### src/rtl/board_state_uart_tx.sv
// Board-state UART transmitter: snapshots the 100-cell board, sends it as an 8N1 framed byte stream.
// Define BOARD_TX_CHECKSUM_EN to append an XOR checksum byte of the payload.
module board_state_uart_tx #(
    parameter int          CLKS_PER_BIT = 868,
    parameter logic [7:0]  SYNC_BYTE    = 8'hA5
) (
    input  logic         clk,
    input  logic         reset,
    input  logic [399:0] cell_state_flat,
    input  logic         send_req,
    output logic         tx,
    output logic         busy,
    output logic         done
);
    localparam int BW = (CLKS_PER_BIT > 1) ? $clog2(CLKS_PER_BIT) : 1;
    localparam logic [BW-1:0] BAUD_LAST    = BW'(CLKS_PER_BIT - 1);
    localparam logic [5:0]    PAYLOAD_LAST = 6'd50;
`ifdef BOARD_TX_CHECKSUM_EN
    localparam logic [5:0]    LAST_BYTE    = 6'd51;
`else
    localparam logic [5:0]    LAST_BYTE    = 6'd50;
`endif

    typedef enum logic [1:0] {IDLE, START, DATA, STOP} state_t;

    state_t          state, next_state;
    logic [BW-1:0]   baud_cnt;
    logic [2:0]      bit_cnt;
    logic [5:0]      byte_idx;
    logic [399:0]    snap;
    logic [7:0]      cur_byte;
    logic            bit_end;
    logic            accept;
    logic            last_stop;
`ifdef BOARD_TX_CHECKSUM_EN
    logic [7:0]      csum;
`endif

    assign bit_end   = (baud_cnt == BAUD_LAST);
    assign accept    = (state == IDLE) && send_req;
    assign last_stop = (state == STOP) && bit_end && (byte_idx == LAST_BYTE);

    // The snapshot shifts down one byte per payload byte sent, so the current payload is always snap[7:0].
    always_comb begin
        cur_byte = snap[7:0];
        if (byte_idx == 6'd0)
            cur_byte = SYNC_BYTE;
`ifdef BOARD_TX_CHECKSUM_EN
        if (byte_idx == LAST_BYTE)
            cur_byte = csum;
`endif
    end

    always_ff @(posedge clk) begin
        if (reset)
            state <= IDLE;
        else
            state <= next_state;
    end

    always_comb begin
        next_state = state;
        case (state)
            IDLE:  if (send_req)                     next_state = START;
            START: if (bit_end)                      next_state = DATA;
            DATA:  if (bit_end && bit_cnt == 3'd7)   next_state = STOP;
            STOP:  if (bit_end)
                       next_state = (byte_idx == LAST_BYTE) ? IDLE : START;
            default:                                 next_state = IDLE;
        endcase
    end

    always_comb begin
        busy = (state != IDLE);
        case (state)
            START:   tx = 1'b0;
            DATA:    tx = cur_byte[bit_cnt];
            default: tx = 1'b1;
        endcase
    end

    always_ff @(posedge clk) begin
        if (reset) begin
            baud_cnt <= '0;
            bit_cnt  <= '0;
            byte_idx <= '0;
            snap     <= '0;
            done     <= 1'b0;
`ifdef BOARD_TX_CHECKSUM_EN
            csum     <= '0;
`endif
        end else begin
            done <= last_stop;
            if (accept) begin
                snap     <= cell_state_flat;
                baud_cnt <= '0;
                bit_cnt  <= '0;
                byte_idx <= '0;
`ifdef BOARD_TX_CHECKSUM_EN
                csum     <= '0;
`endif
            end else if (state != IDLE) begin
                if (bit_end) begin
                    baud_cnt <= '0;
                    if (state == DATA)
                        bit_cnt <= bit_cnt + 3'd1;
                    if (state == STOP) begin
                        byte_idx <= (byte_idx == LAST_BYTE) ? 6'd0 : byte_idx + 6'd1;
                        if (byte_idx != 6'd0 && byte_idx <= PAYLOAD_LAST) begin
                            snap <= {8'h00, snap[399:8]};
`ifdef BOARD_TX_CHECKSUM_EN
                            csum <= csum ^ snap[7:0];
`endif
                        end
                    end
                end else begin
                    baud_cnt <= baud_cnt + 1'b1;
                end
            end
        end
    end
endmodule

### config.mk
export PLATFORM = asap7
export DESIGN_NAME = board_state_uart_tx
export DESIGN_NICKNAME = d
export VERILOG_FILES = /design/src/rtl/board_state_uart_tx.sv
export SDC_FILE = /design/constraint.sdc
export NUM_CORES = 1
export LEC_CHECK = 0
export ABC_AREA = 1
export BUFFER_PORTS_ARGS = -buffer_cell BUFx2_ASAP7_75t_R
export CORE_MARGIN = 2
export CORE_UTILIZATION = 59
export CORNER = BC
export CTS_BUF_LIST = BUFx8_ASAP7_75t_R BUFx16f_ASAP7_75t_R
export DETAILED_ROUTE_END_ITERATION = 10
export PLACE_DENSITY = 0.94
export SYNTH_ARGS = -nofsm -noshare
export SYNTH_HDL_FRONTEND = slang
export SYNTH_SLANG_ARGS = --single-unit
### constraint.sdc
# times in ps, capacitances in fF
create_clock -name clk -period 270 [get_ports clk]
set_input_delay 13.5 -clock clk [delete_from_list [all_inputs] [get_ports clk]]
set_output_delay 13.5 -clock clk [all_outputs]
set_load 5 [all_outputs]
### asap7_excerpts/config.mk
# Some lines of asap7/config.mk
# The design's config.mk overrides what is set with ?=.
export DONT_USE_CELLS          = *x1p*_ASAP7* *xp*_ASAP7*
export DONT_USE_CELLS          += SDF* ICG*
export MIN_ROUTING_LAYER       ?= M2
export MIN_CLK_ROUTING_LAYER   ?= M4
export MAX_ROUTING_LAYER       ?= M7
### asap7_excerpts/tech.lef
# Some lines of asap7/lef/asap7_tech_1x_201209.lef
LAYER M1
  TYPE ROUTING ;
  DIRECTION VERTICAL ;
  PITCH 0.036 ;
  WIDTH 0.018 ;
END M1
LAYER M2
  TYPE ROUTING ;
  DIRECTION HORIZONTAL ;
  WIDTH 0.018 ;
  PITCH 0.045 0.036 ;
END M2
LAYER M3
  TYPE ROUTING ;
  DIRECTION VERTICAL ;
  PITCH 0.036 ;
  WIDTH 0.018 ;
END M3
LAYER M4
  TYPE ROUTING ;
  DIRECTION HORIZONTAL ;
  PITCH 0.048 ;
  WIDTH 0.024 ;
END M4
LAYER M5
  TYPE ROUTING ;
  DIRECTION VERTICAL ;
  PITCH 0.048 ;
  WIDTH 0.024 ;
END M5
LAYER M6
  TYPE ROUTING ;
  DIRECTION HORIZONTAL ;
  PITCH 0.064 ;
  WIDTH 0.032 ;
END M6
LAYER M7
  TYPE ROUTING ;
  DIRECTION VERTICAL ;
  PITCH 0.064 ;
  WIDTH 0.032 ;
  TYPE ROUTING ;
  DIRECTION VERTICAL ;
END M7
# Some lines of asap7/lef/asap7sc7p5t_28_R_1x_220121a.lef
SITE asap7sc7p5t
  CLASS CORE ;
  SIZE 0.054 BY 0.270 ;
END asap7sc7p5t
### asap7_excerpts/setRC.tcl
# Some lines of asap7/setRC.tcl
# kohm/um and fF/um, for estimates until the routed wires are extracted.
set_layer_rc -layer M2 -resistance 4.62311E-02 -capacitance 1.84542E-01
set_layer_rc -layer M3 -resistance 3.63251E-02 -capacitance 1.53955E-01
set_layer_rc -layer M4 -resistance 2.03083E-02 -capacitance 1.89434E-01
set_layer_rc -layer M5 -resistance 1.93005E-02 -capacitance 1.71593E-01
set_layer_rc -layer M6 -resistance 1.18619E-02 -capacitance 1.76146E-01
set_layer_rc -layer M7 -resistance 1.25311E-02 -capacitance 1.47030E-01
set_wire_rc -signal -resistance 3.23151E-02 -capacitance 1.73323E-01
set_wire_rc -clock -resistance 5.13971E-02 -capacitance 1.44549E-01
### asap7_excerpts/cells.lib
/* Parts of the Liberty data used for synthesis and timing (excerpt, values as in the source). It
   holds, for a selection of cell families, the type with the most total area after synthesis (run
   1). Some cells of the worst setup path after synthesis (run 1) are included. Some of that path's
   arcs have their delay table, with only the index points near the path's slews and loads. All
   files have the units and conditions of the first. Everything else is left out. */
/* asap7/lib/NLDM/asap7sc7p5t_AO_RVT_FF_nldm_211120.lib.gz */
library (asap7sc7p5t_AO_RVT_FF_nldm_211120) {
  delay_model : table_lookup;
  capacitive_load_unit (1,ff);
  leakage_power_unit : "1pW";
  time_unit : "1ps";
  voltage_unit : "1V";
  nom_temperature : 0;
  nom_voltage : 0.77;
  operating_conditions (PVT_0P77V_0C) {
    process : 1;
    temperature : 0;
    voltage : 0.77;
  }
  lu_table_template (delay_template_7x7_x1) {
    variable_1 : input_net_transition;
    variable_2 : total_output_net_capacitance;
  }
  cell (AO21x1_ASAP7_75t_R) {
    area : 0.08748;
    pin (Y) {
      direction : output;
      function : "(A1 * A2) + (B)";
      timing () {
        related_pin : "A2";
        timing_sense : positive_unate;
        timing_type : combinational;
        cell_fall (delay_template_7x7_x1) {
          index_1 ("20, 40");
          index_2 ("0.72, 1.44");
          values ( \
            "17.4909, 19.6835", \
            "21.1703, 23.4258" \
          );
        }
      }
    }
    pin (A1) {
      direction : input;
      capacitance : 0.620008;
    }
    pin (A2) {
      direction : input;
      capacitance : 0.634173;
    }
    pin (B) {
      direction : input;
      capacitance : 0.634463;
    }
  }
  cell (AOI21x1_ASAP7_75t_R) {
    area : 0.11664;
    leakage_power () {
      value : 80.7926;
    }
    pin (Y) {
      direction : output;
      function : "(!A1 * !B) + (!A2 * !B)";
      timing () {
        related_pin : "A2";
        timing_sense : negative_unate;
        timing_type : combinational;
        cell_fall (delay_template_7x7_x1) {
          index_1 ("5, 10, 20");
          index_2 ("0.36, 0.72");
          values ( \
            "5.28739, 6.04325", \
            "6.09042, 6.92913", \
            "7.27869, 8.257" \
          );
        }
      }
    }
    pin (A1) {
      direction : input;
      capacitance : 1.23979;
    }
    pin (A2) {
      direction : input;
      capacitance : 1.08977;
    }
    pin (B) {
      direction : input;
      capacitance : 1.24162;
    }
  }
}
/* asap7/lib/NLDM/asap7sc7p5t_INVBUF_RVT_FF_nldm_220122.lib.gz */
library (asap7sc7p5t_INVBUF_RVT_FF_nldm_211120) {
  lu_table_template (delay_template_7x7_x1) {
    variable_1 : input_net_transition;
    variable_2 : total_output_net_capacitance;
  }
  cell (BUFx3_ASAP7_75t_R) {
    area : 0.08748;
    pin (Y) {
      direction : output;
      function : "A";
      timing () {
        related_pin : "A";
        timing_sense : positive_unate;
        timing_type : combinational;
        cell_fall (delay_template_7x7_x1) {
          index_1 ("20, 40, 80");
          index_2 ("5.76, 11.52");
          values ( \
            "21.196, 26.0084", \
            "26.0286, 30.9357", \
            "32.795, 37.8172" \
          );
        }
      }
    }
    pin (A) {
      direction : input;
      capacitance : 0.693513;
    }
  }
  cell (INVx1_ASAP7_75t_R) {
    area : 0.04374;
    leakage_power () {
      value : 32.6162;
    }
    pin (Y) {
      direction : output;
      function : "!A";
    }
    pin (A) {
      direction : input;
      capacitance : 0.683716;
    }
  }
}
/* asap7/lib/NLDM/asap7sc7p5t_SIMPLE_RVT_FF_nldm_211120.lib.gz */
library (asap7sc7p5t_SIMPLE_RVT_FF_nldm_250407) {
  lu_table_template (delay_template_7x7) {
    variable_1 : input_net_transition;
    variable_2 : total_output_net_capacitance;
  }
  cell (NAND2x1_ASAP7_75t_R) {
    area : 0.08748;
    cell_leakage_power : 73.0228;
    leakage_power () {
      value : 73.0228;
    }
    pin (Y) {
      direction : output;
      function : "(!A) + (!B)";
      timing () {
        related_pin : "A";
        timing_sense : negative_unate;
        timing_type : combinational;
        cell_rise (delay_template_7x7) {
          index_1 ("5, 10");
          index_2 ("0.72, 1.44");
          values ( \
            "7.75494, 9.7572", \
            "9.39398, 11.4082" \
          );
        }
      }
    }
    pin (A) {
      direction : input;
      capacitance : 1.07898;
    }
    pin (B) {
      direction : input;
      capacitance : 1.08055;
    }
  }
  cell (NAND2x2_ASAP7_75t_R) {
    area : 0.1458;
    pin (Y) {
      direction : output;
      function : "(!A) + (!B)";
      timing () {
        related_pin : "B";
        timing_sense : negative_unate;
        timing_type : combinational;
        cell_rise (delay_template_7x7) {
          index_1 ("40, 80");
          index_2 ("11.52, 23.04, 46.08");
          values ( \
            "32.1045, 47.5638, 78.1597", \
            "42.9056, 61.3501, 92.3147" \
          );
        }
      }
    }
    pin (A) {
      direction : input;
      capacitance : 2.09909;
    }
    pin (B) {
      direction : input;
      capacitance : 2.22176;
    }
  }
  cell (NOR2x1_ASAP7_75t_R) {
    area : 0.08748;
    cell_leakage_power : 45.8729;
    leakage_power () {
      value : 45.8729;
    }
    pin (Y) {
      direction : output;
      function : "(!A * !B)";
    }
    pin (A) {
      direction : input;
      capacitance : 1.08944;
    }
    pin (B) {
      direction : input;
      capacitance : 1.10419;
    }
  }
  cell (NOR2x2_ASAP7_75t_R) {
    area : 0.1458;
    pin (Y) {
      direction : output;
      function : "(!A * !B)";
      timing () {
        related_pin : "B";
        timing_sense : negative_unate;
        timing_type : combinational;
        cell_fall (delay_template_7x7) {
          index_1 ("40, 80");
          index_2 ("1.44, 2.88, 5.76, 11.52");
          values ( \
            "11.2469, 14.6501, 20.1329, 28.7236", \
            "14.3224, 18.793, 26.023, 37.358" \
          );
        }
      }
    }
    pin (A) {
      direction : input;
      capacitance : 2.10831;
    }
    pin (B) {
      direction : input;
      capacitance : 2.22658;
    }
  }
}
/* asap7/lib/NLDM/asap7sc7p5t_SEQ_RVT_FF_nldm_220123.lib */
library (asap7sc7p5t_SEQ_RVT_FF_nldm_220123) {
  lu_table_template (delay_template_7x7) {
    variable_1 : input_net_transition;
    variable_2 : total_output_net_capacitance;
  }
  cell (DFFHQNx1_ASAP7_75t_R) {
    area : 0.2916;
    leakage_power () {
      value : 150.698;
    }
    pin (QN) {
      direction : output;
      function : "IQN";
      timing () {
        related_pin : "CLK";
        timing_sense : non_unate;
        timing_type : rising_edge;
        cell_fall (delay_template_7x7) {
          index_1 ("5, 10, 20");
          index_2 ("5.76, 11.52");
          values ( \
            "50.4255, 65.2031", \
            "51.954, 66.7169", \
            "54.6668, 69.46" \
          );
        }
      }
    }
    pin (CLK) {
      direction : input;
      capacitance : 0.52201;
    }
    pin (D) {
      direction : input;
      capacitance : 0.62135;
    }
    ff (IQN,IQNN) {
      clocked_on : "CLK";
      next_state : "!D";
    }
  }
}
# [Yosys cells after proc, flatten, opt, wreduce, memory -nomap -nowiden]
# Cells that the tools add are included.
[classes] n_addsub=3 n_lt_le_gt_ge=2 muxes=17 reduce_logical=18 eq_ne=10
[op_table] op="400-bit 2-to-1 mux" count=5
[op_table] op="10-bit by 1-bit adder with 10-bit output (second input constant)" count=1
[op_table] op="10-bit == test (second input constant)" count=1
[op_table] op="10-bit 2-to-1 mux" count=1
[op_table] op="2-bit nonzero test" count=5
[op_table] op="2-bit 2-to-1 mux" count=4
[op_table] op="8-bit 2-to-1 mux" count=1
[op_table] op="2-bit inequality test (second input constant)" count=4
[op_table] op="2-bit one-hot mux with 4 select lines" count=1
[op_table] op="4-bit AND reduction" count=2
[op_table] op="6-bit by 1-bit adder with 6-bit output (second input constant)" count=1
[op_table] op="6-bit == test (second input constant)" count=1
[op_table] op="6-bit less-or-equal comparator (second input constant)" count=1
[op_table] op="6-bit zero test" count=1
[op_table] op="6-bit 2-to-1 mux" count=1
[op_table] op="3-bit AND reduction" count=2
[op_table] op="6-bit nonzero test" count=1
[op_table] op="1-bit logical AND" count=5
[op_table] op="2-bit == test (second input constant)" count=2
[op_table] op="3-bit by 4-bit less-than comparator with 1-bit output (second input constant)" count=1
[op_table] op="3-bit by 1-bit adder with 3-bit output (second input constant)" count=1
[op_table] op="1-bit binary-select mux with 3-bit select" count=1
[op_table] op="3-bit == test (second input constant)" count=1
[op_table] op="2-bit by 1-bit == test with 1-bit output (second input constant)" count=1
[op_table] op="other kinds (4)" count=5
[word_totals] wordCells=56 register_bits=422 output_inout_bits=3 in_bits=403

# [Longest topological paths before layout]
# Gate-level depths: netlist (run 1).
[depth] ltp_word=7 depth_mapped=11 ltp_nobuf=8

# [Worst setup path before layout (run 1)]
# OpenSTA, ideal clock, no wires.
[synth_timing] path_kind="reg-to-reg" from="reg state[0]" to="reg snap[341]" stages_incl_launch_ff=9 period_less_slack_ps=225.7 t_arrival_ps=214.1 setup_slack_ps=44.3 path_buffers=3 setup_ps=11.6 cell_sequence="DFFHQNx1 > NAND2x2 > NOR2x2 > BUFx3 > BUFx2 > BUFx2 > AO21x1 > NAND2x1 > AOI21x1"
[synth_between] word_cells_on_any_way=10
[synth_lines] item="start, declared" line_no="26" text="state_t state, next_state;"
[synth_lines] item="start signal, assigned" line_no="58" text="state <= next_state;"
[synth_lines] item="2-bit nonzero test"
[synth_lines] item="via busy" line_no="12" text="output logic busy,"
[synth_lines] item="2-bit nonzero test (no source line)"
[synth_lines] item="4-bit AND reduction (no source line)"
[synth_lines] item="end signal, assigned" line_no="95" text="snap <= cell_state_flat;"
[synth_lines] item="end signal, assigned" line_no="110" text="snap <= {8'h00, snap[399:8]};"
[synth_lines] item="end, declared" line_no="30" text="logic [399:0] snap;"
# The timed path passes the listed nets, and every way through them passes these cells.
# A chain may end at the register's enable or synchronous reset.

# [Worst setup path in the final report (run 1)]
[layout_timing] from="reg byte_idx[1]" to="reg snap[39]"
[layout_between] elab_chain_len=4 word_cells_on_any_way=5
[layout_rtl] item="start, declared" line_no="29" text="logic [5:0] byte_idx;"
[layout_rtl] item="start signal, assigned" line_no="108" text="byte_idx <= (byte_idx == LAST_BYTE) ? 6'd0 : byte_idx + 6'd1;"
[layout_rtl] item="6-bit less-or-equal comparator / 6-bit nonzero test (equally long branches)" line_no="109" text="if (byte_idx != 6'd0 && byte_idx <= PAYLOAD_LAST) begin"
[layout_rtl] item="1-bit logical AND *" line_no="109"
[layout_rtl] item="2-bit nonzero test (no source line) *"
[layout_rtl] item="4-bit AND reduction (no source line) *"
# Mark *: on every way between the ends. The rest lies on a longest branch, timed or not.

# [The excerpt's cells in the synthesized netlist (run 1)]
[synth_cell_usage] lib_cell="DFFHQNx1" count=422 area_um2=123.055
[synth_cell_usage] lib_cell="NAND2x1" count=810 area_um2=70.859
[synth_cell_usage] lib_cell="AOI21x1" count=402 area_um2=46.889
[synth_cell_usage] lib_cell="NOR2x1" count=423 area_um2=37.004
[synth_cell_usage] lib_cell="AO21x1" count=403 area_um2=35.254
[synth_cell_usage] lib_cell="INVx1" count=425 area_um2=18.590
[synth_cell_usage] lib_cell="BUFx3" count=58 area_um2=5.074
[synth_cell_usage] lib_cell="NOR2x2" count=4 area_um2=0.583
[synth_cell_usage] lib_cell="NAND2x2" count=3 area_um2=0.437
[synth_cell_usage] lib_cell="types not in the excerpt (17)" count=240 area_um2=20.966
[synth_cell_usage] lib_cell="total" count=3190 area_um2=358.712

# [Cell delays on the worst setup path before layout (run 1)]
# OpenSTA, ideal clock, no wires.
[synth_launch] path_kind="reg-to-reg" launch_clk_at_ps=0.0
[synth_arcs] lib_cell="DFFHQNx1" pins="CLK->QN" edges="rise->fall" input_slew_ps=0.0 load_cap_fF=6.17 cell_delay_ps=50.0 out_arrival_ps=50.0
[synth_arcs] lib_cell="NAND2x2" pins="B->Y" edges="fall->rise" input_slew_ps=40.1 load_cap_fF=13.37 cell_delay_ps=34.6 out_arrival_ps=84.6
[synth_arcs] lib_cell="NOR2x2" pins="B->Y" edges="rise->fall" input_slew_ps=48.7 load_cap_fF=3.72 cell_delay_ps=17.3 out_arrival_ps=101.8
[synth_arcs] lib_cell="BUFx3" pins="A->Y" edges="fall->fall" input_slew_ps=20.3 load_cap_fF=6.00 cell_delay_ps=21.5 out_arrival_ps=123.3
[synth_arcs] lib_cell="BUFx2" pins="A->Y" edges="fall->fall" input_slew_ps=13.4 load_cap_fF=7.34 cell_delay_ps=24.0 out_arrival_ps=147.3
[synth_arcs] lib_cell="BUFx2" pins="A->Y" edges="fall->fall" input_slew_ps=21.1 load_cap_fF=9.91 cell_delay_ps=29.4 out_arrival_ps=176.7
[synth_arcs] lib_cell="AO21x1" pins="A2->Y" edges="fall->fall" input_slew_ps=27.4 load_cap_fF=1.05 cell_delay_ps=19.9 out_arrival_ps=196.6
[synth_arcs] lib_cell="NAND2x1" pins="A->Y" edges="fall->rise" input_slew_ps=9.1 load_cap_fF=1.09 cell_delay_ps=10.1 out_arrival_ps=206.7
[synth_arcs] lib_cell="AOI21x1" pins="A2->Y" edges="rise->fall" input_slew_ps=14.9 load_cap_fF=0.62 cell_delay_ps=7.3 out_arrival_ps=214.1
[synth_path_end] t_arrival_ps=214.1 t_required_ps=258.4 setup_slack_ps=44.3

==> metrics.txt, run 1 <==
clock insertion delay at the later pin of the skew report=77 ps; Worst Setup End Kind=flip-flop; via count=37,840; Hold Violations, Final=0; vias per cell=7.503; crit path max fanout=21; final setup vio count=6; Power Dens Cells=15,080 nW/um^2; final-layout fill cell count=~1,400; CTS Sinks=422; YS warnings=1; startpoint types=flip-flop; Tot Pwr=7.474 mW; fmax=3.590 GHz; combinational group share of total power=38.3%; first-pass GRT wire length=between 15,000 and 20,000 um; RSZ-0062 raised after global routing=yes; commonest register cell after synthesis=DFFHQNx1; Final #Nets=between 5,000 and 6,000; CP arrival=around 350 ps; Final GP Congestion=0.5786; failing checks=negative setup slack; sequential share of power=37.3%; largest net degree at the start of global routing=60; Max Cap Viol=0; slew margin rel.=29.69%; Required @ worst endpoint=336 ps; Final Max Slew Viols=0; Final Util=83.04%; post-synth top area share=34.30%; measured slew at the worst slew-check pin=between 200 and 250 ps; vias in the first global route=30,510; Crit Reg-Reg Endpoint=snap[39]; GR Overflow Total=0; Synth cell types=26; Initial Util=roughly 60%; diode count=0; synthesized instance count=3,190; Area contributors post-synth=DFFHQNx1 34%, NAND2x1 20%, AOI21x1 13%; gr usage total=15.58%; launch point of the critical path=byte_idx[1]; most frequent cell after synthesis=NAND2x1; buffer depth of the longest clock path=3; status=finished, violations left; P_sw=2.684 mW; WS Path Type=flip-flop to flip-flop; r2r worst-path depth=11; fin crit period=278.5 ps; DR iter-0 viols=1,118; Hold WC Path Type=primary input to flip-flop; Worst-path clk slew=approximately 21 ps; WL per Instance=2.843 um; Synth top cells by count=810 x NAND2x1, 425 x INVx1, 423 x NOR2x1, 422 x DFFHQNx1, 403 x AO21x1; Synth Register Bits=422; synth-to-layout area growth=38.21%; Pint=~4.8 mW; Detailed Place HPWL=5848 um; post-route ant nets=0; share of cells above drive strength 1=39.81%; mean post-synth cell area=approximately 0.11 sq um; hold path startpoint=cell_state_flat[272]; Leak=309.7 nW; die span in y=about 29 um; sw frac=35.91%; die area=821.2 sq um; CTS tree=built; Clock power frac=24.4%; Core Region=597.1 sq um; Clock Skew=9.917 ps; largest area contributor in the netlist=DFFHQNx1; peak supply drop=6498 uV; RR Startpoint=byte_idx[1]; post-synth net total=~3,600; Site Rows=90; # H-tree levels=1; final wirelength=14,340 um; Worst R2R Setup Slack=-9 ps; worst setup margin=-8.545 ps; Root Buffer=BUFx8; Setup crit end=snap[39]; synthesized cell area=358.7 sq um; 1st-pass router iterations=4; CTS Buf Count=23; Tcrit/Tclk final=103.2%; ys async rst share=0%; register area share after synthesis=roughly a third; die span in x=approximately 29 um; io pins=406; DRC=0; number of port buffers=405
## power groups by stage
stage                     logic [mW]  clock network [mW]  registers [mW]
final                           2.86                1.82            2.79
after global routing            2.90                1.85            2.79
after CTS                       2.35                1.76            2.77
after detailed placement        1.98                   0            2.85
after global placement          1.97                   0            2.84
after floorplan                 1.72                   0            2.83
## what timing repair did
item                       CTS  global route
hold buffers               740           607
setup endpoints to repair    0            33
gates resized for setup      0            17
hold endpoints to repair   405           204
setup buffers                0             5
## worst max-delay path, cell delays in order (launching register included)
cell	delay (ps)
DFFHQNx1	49
NOR2x1	22
OAI21x1	13
OA21x2	21
INVx2	13
OAI21x1	17
BUFx6f	22
BUFx4f	28
NAND2x1	13
BUFx2	18
AOI21x1	9
BUFx2	17
## per-stage QoR
stage	worst slack, ps	hold slack [ps]	instances	area [sq um]	TNS [ps]
detailed placement	31.96	32.30	3651	387.4	0
floorplan	44.32	18.71	3190	358.7	0
CTS	1.587	-33.11	4431	450.5	0
global placement	34.07	32.13	3651	387.4	0
global route	-7.537	-1.420	5043	495.8	-35.57
finish	-8.545	1.288	5043	495.8	-27.84
## layer usage
| layer | vias up | wire, um | track usage, % |
|---|---|---|---|
| M2 | 18970 | 3576 | 30.06 |
| M4 | 1060 | 2026 | 4.238 |
| M1 | 13120 | - | - |
| M7 | - | 50 | 0.2230 |
| M5 | 18 | 1319 | 6.900 |
| M3 | 4650 | 7362 | 34.20 |
| M6 | 18 | 6 | 0.01476 |
## registers in the layout, indices dropped and copies added (netlist names)
register and flops:
snap 400, baud_cnt 10, byte_idx 6, bit_cnt 3, state 2, done 1
## cells in the final DEF, fill, tap and decap left out, types with 3 or more instances in the layout
cell	count
AND4x1	6
XOR2x2	4
OA21x2	9
AO21x1	403
BUFx2	1751
OAI21x1	21
INVx1	426
BUFx4f	3
NOR3x1	4
DFFHQNx1	419
NAND2x1	810
INVx2	8
OA211x2	3
NAND2x2	3
DFFHQNx2	3
BUFx8	9
NOR2x1	423
AND3x1	7
NOR2x2	4
BUFx16f	22
AND2x2	12
BUFx6f	38
BUFx3	58
AOI21x1	402
NAND3x1	3
## area by class of cell
type	instances	area, sq um	share of cell area [%]
well taps	180	5.249	1.059
clock inverters	10	0.6853	0.1382
multi-input cells	2119	199.6	40.26
flip-flops and latches	422	123.1	24.83
repair buffers	1855	140.0	28.23
inverters	427	18.71	3.773
clock buffers	30	8.456	1.706
## logic make-up after synthesis
family,after synthesis,synth area share (%)
DFF,422,34.30
xor gates and xnor gates,4,0.1788
and+or+nand+nor,1275,31.44
AOI/OAI and AO/OA,840,24.03
buffers and inverters,649,10.05
## worst min path at each step
stage                 to  depth (start not counted)
2_1_floorplan  snap[392]                          2
5_1_grt         snap[73]                          6
4_1_cts        snap[112]                          4
3_5_place_dp   snap[398]                          3
3_3_place_gp   snap[395]                          3
6_report       snap[272]                          7
(Power assumes the default switching activity.)
==> run 2: changes to the inputs <==
--- a/config.mk
+++ b/config.mk
@@ -7,12 +7,14 @@
 export LEC_CHECK = 0
 export ABC_AREA = 1
 export BUFFER_PORTS_ARGS = -buffer_cell BUFx2_ASAP7_75t_R
+export CELL_PAD_IN_SITES_DETAIL_PLACEMENT = 0
+export CELL_PAD_IN_SITES_GLOBAL_PLACEMENT = 2
 export CORE_MARGIN = 2
-export CORE_UTILIZATION = 59
+export CORE_UTILIZATION = 36
 export CORNER = BC
 export CTS_BUF_LIST = BUFx8_ASAP7_75t_R BUFx16f_ASAP7_75t_R
 export DETAILED_ROUTE_END_ITERATION = 10
-export PLACE_DENSITY = 0.94
+export PLACE_DENSITY = 0.93
 export SYNTH_ARGS = -nofsm -noshare
 export SYNTH_HDL_FRONTEND = slang
 export SYNTH_SLANG_ARGS = --single-unit
==> run 2 against run 1 <==
- the run still ends with negative setup slack unresolved
- wire length shrank 32%
- maximum frequency grew 2.5%
- cell area increased by 5.8%
- count of clock-buffer cells in the layout up 1
- non-clock buffer count is 299 higher
==> metrics.txt, run 2 (same netlist as run 1, synthesis figures left out) <==
status=finished, violations left; failing checks=negative setup slack; RR Startpoint=state[1]; CTS Buf Count=25; die span in y=35.57 um; via count=32,640; # H-tree levels=1; clock insertion delay at the later pin of the skew report=between 70 and 80 ps; hold depth=7; Tcrit/Tclk final=100.6%; final-layout fill cell count=4,751; Final Max Slew Viols=0; dpl ws=21.01 ps; Required @ worst endpoint=340 ps; register name with the most flops=snap; diode count=0; final wirelength=9760 um; hold path startpoint=cell_state_flat[40]; Top delay family on crit path=buffers and inverters; post-route ant nets=0; Final GP Congestion=0.5447; Hold WC Path Type=primary input to flip-flop; Max Cap Viol=0; biggest registers after layout=snap (400), baud_cnt (10), byte_idx (6); max reg flops=400; r2r worst-path depth=12; slowest stage cell on the critical path=DFFHQNx2; CTS Sinks=422; RSZ-0062 raised after global routing=yes; gr usage total=8.242%; Clock Skew=12.70 ps; Final #Nets=between 5,000 and 6,000; WL per Instance=~1.8 um; Worst Setup End Kind=flip-flop; Worst R2R Setup Slack=-2 ps; slew margin rel.=32.50%; vias in the first global route=about 27,000; crit path max fanout=35; setup_tns=-4.864 ps; number of port buffers=405; most used cell, CP=BUFx2; most frequent cells in the layout=2,025 x BUFx2, 808 x NAND2x1, 427 x INVx1; Crit Reg-Reg Endpoint=snap[294]; Initial Util=36.38%; final setup vio count=4; DR iter-0 viols=approximately 600; commonest non-fill, non-tap cell in the layout=BUFx2; Leak=336.9 nW; startpoint types=flip-flop; share of cells above drive strength 1=about 43%; Worst-path clk slew=14 ps; Power Dens Cells=14,340 nW/um^2; measured slew at the worst slew-check pin=216.0 ps; CTS tree=built; Worst path max stage delay=approximately 48 ps; buffer depth of the longest clock path=3; WS Path Type=flip-flop to flip-flop; critical-path cell list=NAND2x2 -> NOR2x2 -> BUFx6f -> BUFx12f -> BUFx6f -> NOR2x1 -> AO21x1 -> BUFx2 -> NAND2x1 -> BUFx2 -> AOI21x1 -> BUFx2; fmax=3.681 GHz; worst path bufs/invs=6; launch point of the critical path=state[1]; Root Buffer=BUFx8; Core Region=986.0 sq um; Hold Violations, Final=0; first-pass GRT wire length=13,770 um; footprint of the multi-input gates=199.7 sq um; vias per cell=5.982; Final Util=a little over half; GR Overflow Total=0; synth-to-layout area growth=46.26%; die span in x=35.57 um; Site Rows=116; FF+latch area=123.1 sq um; io pins=about 410; peak supply drop=between 6000 and 7000 uV; fin crit period=271.7 ps; 1st-pass router iterations=4; largest net degree at the start of global routing=just under 80; DRC=0; worst setup margin=-1.664 ps; CP arrival=342 ps; die area=1265 sq um; Detailed Place HPWL=6283 um; Hold Path End=snap[40]
==> run 2: cell types whose count changed in the layout (fill, tap and decap cells not counted), moves of 3 or more <==
cell	previous run	this run
BUFx6f	38	43
BUFx10	1	4
BUFx2	1751	2025
BUFx3	58	65
BUFx12f	2	6
BUFx16f	22	26
INVx3	2	5
==> run 2: cell type report <==
| type | count | share of cell area, % |
|---|---|---|
| tap | 291 | 1.617 |
| clock buffer | 31 | 1.673 |
| clock inverter | 13 | 0.1667 |
| multi-input combinational | 2119 | 38.07 |
| timing repair buffer | 2154 | 31.44 |
| inverter | 427 | 3.568 |
| sequential | 422 | 23.47 |
==> run 2: timing repair <==
item / CTS / global route
hold buffers: 765 / 857
gates cloned: 0 / 7
endpoints found under the hold margin: 413 / 247
endpoints found under the setup margin: 1 / 137
pin swaps: 0 / 4
setup buffers: 0 / 19
resized for setup: 3 / 35
==> run 2: how the worst max path moves through the flow <==
stage / end / slack [ps] / cells past startpoint
6_report: snap[294] / -2 / 12
2_1_floorplan: snap[341] / 44 / 8
3_5_place_dp: snap[137] / 21 / 9
4_1_cts: snap[131] / 0.3 / 11
5_1_grt: snap[322] / -4 / 10
3_3_place_gp: snap[120] / 27 / 9
==> run 2: tightest hold or removal path: stages <==
cell,delay (ps)
BUFx2,10
BUFx2,12
BUFx2,12
AO21x1,14
BUFx2,13
NAND2x1,9
AOI21x1,7
==> run 2: per-stage QoR <==
stage               power [mW]  instances  hold slack [ps]  area [sq um]
floorplan                4.549       3190            18.71         358.7
global placement         4.884       3765            31.97         392.0
detailed placement       4.883       3765            32.00         392.0
CTS                      7.044       4574           -51.70         457.5
global route             7.745       5457          -0.4371         524.6
finish                   7.525       5457            2.961         524.6
==> run 2: layer usage <==
metal  vias up  wire length, um  track usage [%]
M1       13730                -                -
M2       17150             3704            18.96
M3        1455             4778            16.25
M4         309              812            2.474
M5           0              464            2.529
M6           0                0                0
M7           -                0                0
==> run 2: report_power, final <==
part,total (mW),switching (mW),internal (mW)
sequential,2.77,0.122,2.64
clock,1.84,0.902,0.941
combinational,2.92,1.49,1.43
==> run 3: changes to the inputs <==
--- a/config.mk
+++ b/config.mk
@@ -12,7 +12,7 @@
 export CORE_MARGIN = 2
 export CORE_UTILIZATION = 36
 export CORNER = BC
-export CTS_BUF_LIST = BUFx8_ASAP7_75t_R BUFx16f_ASAP7_75t_R
+export CTS_BUF_LIST = BUFx4_ASAP7_75t_R BUFx8_ASAP7_75t_R BUFx16f_ASAP7_75t_R
 export DETAILED_ROUTE_END_ITERATION = 10
 export PLACE_DENSITY = 0.93
 export SYNTH_ARGS = -nofsm -noshare
==> run 3 against run 2 <==
- the run still ends with negative setup slack unresolved
- clock skew increased by 2.5 ps
- maximum frequency decreased by 0.72%
- via count increased by 0.10%
- hold slack got worse by 0.066 ps
- register-to-register slack got worse by 2 ps
- clock power about the same
- sequential cell count unchanged
- combinational power about the same
- sequential share of layout area about the same
- critical path type unchanged
- largest cell class unchanged
==> metrics.txt, run 3 (same netlist as run 1, synthesis figures left out) <==
status=finished, violations left; failing checks=negative setup slack; peak supply drop=6335 uV; Crit Reg-Reg Endpoint=snap[373]; measured slew at the worst slew-check pin=about 210 ps; Worst-path clk slew=15 ps; RSZ-0062 raised after global routing=yes; hold path startpoint=cell_state_flat[204]; commonest non-fill, non-tap cell in the layout=BUFx2; number of port buffers=405; Core Region=~990 sq um; Site Rows=116; Final GP Congestion=~0.54; clock insertion delay at the later pin of the skew report=85 ps; critical-path cell list=NOR2x1 -> NAND3x2 -> NOR2x2 -> NAND2x2 -> OAI21x1 -> BUFx10 -> BUFx6f -> BUFx16f -> NAND2x1 -> BUFx2 -> AOI21x1 -> BUFx2; vias per cell=5.991; setup_tns=-22.73 ps; Hold Path End=snap[204]; Hold WC Path Type=primary input to flip-flop; FF+latch area=123.1 sq um; startpoint types=flip-flop; die span in x=roughly 36 um; Worst R2R Setup Slack=-4 ps; CTS Buf Count=25; CTS Sinks=422; Worst Setup End Kind=flip-flop; RR Startpoint=baud_cnt[8]; worst path bufs/invs=5; final-layout fill cell count=4,768; GR Overflow Total=0; share of cells above drive strength 1=43.39%; fmax=3.654 GHz; wire length on M2=3684 um; Top Layer Used=M5; post-route ant nets=0; WL per Instance=1.788 um; io pins=406; Root Buffer=BUFx8; via count=32,680; fin crit period=273.6 ps; slowest stage cell on the critical path=DFFHQNx1; Max Cap Viol=0; most frequent cells in the layout=2,024 x BUFx2, 810 x NAND2x1, 424 x INVx1; instance area after placement=392.0 sq um; worst setup margin=-3.640 ps; slew margin rel.=33.86%; CTS tree=built; Tcrit/Tclk final=101.3%; CP arrival=between 300 and 400 ps; first-pass GRT wire length=13,760 um; r2r worst-path depth=12; Clock Skew=15.21 ps; Worst path max stage delay=49 ps; Final #Nets=5,549; WS Path Type=flip-flop to flip-flop; register name with the most flops=snap; largest net degree at the start of global routing=79; Final Max Slew Viols=0; final setup vio count=12; synth-to-layout area growth=46.15%; 1st-pass router iterations=4; gr usage total=around 8.2%; Power Dens Cells=14,380 nW/um^2; Hold Violations, Final=0; crit path max fanout=11; max reg flops=400; DR iter-0 viols=599; Leak=336.6 nW; M3 WL=4786 um; die span in y=35.57 um; biggest registers after layout=snap (400), baud_cnt (10), byte_idx (6); Detailed Place HPWL=6283 um; buffer depth of the longest clock path=3; final instance area=524.3 sq um; dpl ws=roughly 21 ps; Initial Util=36.38%; Required @ worst endpoint=337 ps; hold depth=7; diode count=0; M4 WL=815 um; most used cell, CP=BUFx2; # H-tree levels=1; DRC=0; Top delay family on crit path=buffers and inverters; final wirelength=slightly below 10,000 um; footprint of the multi-input gates=199.6 sq um; die area=1265 sq um; vias in the first global route=26,790
[run 3: how the worst max path moves through the flow]
stage	from	cells past startpoint	slack (ps)	to
after floorplan	state[0]	8	44	snap[341]
after global placement	baud_cnt[6]	9	27	snap[120]
after detailed placement	baud_cnt[0]	9	21	snap[137]
after CTS	baud_cnt[6]	11	0.3	snap[131]
after global routing	baud_cnt[8]	12	-9	snap[371]
final	baud_cnt[8]	12	-4	snap[373]
[run 3: final cells by class]
type / count / area share, %
Clock buffer: 34 / 1.733
Clock inverter: 10 / 0.1418
Inverter: 427 / 3.571
Multi-Input combinational cell: 2119 / 38.08
Sequential cell: 422 / 23.49
Tap cell: 291 / 1.619
Timing Repair Buffer: 2151 / 31.37
[run 3: per-layer routing]
metal / track usage, % / vias to the layer above
M1: - / 13720
M2: 18.99 / 17130
M3: 16.23 / 1522
M4: 2.447 / 301
M5: 2.529 / 0
M6: 0 / 0
M7: 0 / -
[run 3: what timing repair did]
item                       in CTS  in global routing
setup buffers                   0                 19
hold buffers                  764                856
setup endpoints to repair       1                136
gates cloned                    0                  6
pin swaps                       0                  4
resized for setup               3                 31
hold endpoints to repair      413                246
[run 3: worst min-delay path, delay by kind of cell]
kind / cells / cell delay (ps)
AO/OA/AOI/OAI: 2 / 23
buffers and inverters: 4 / 49
AND/OR/NAND/NOR: 1 / 10
[run 3: per-stage QoR]
step | power [mW] | hold WS [ps] | utilization, % | instances
floorplan | 4.549 | 18.71 | - | 3190
global placement | 4.884 | 31.97 | 39.76 | 3765
detailed placement | 4.883 | 32.00 | 39.76 | 3765
CTS | 7.066 | -51.72 | 46.41 | 4573
global route | 7.760 | -0.4373 | 53.17 | 5454
finish | 7.539 | 2.895 | 53.17 | 5454
[run 3: power breakdown]
part	switching [mW]	internal, mW
logic	1.49	1.42
clock network	0.902	0.965
registers	0.122	2.64
total	2.51	5.03
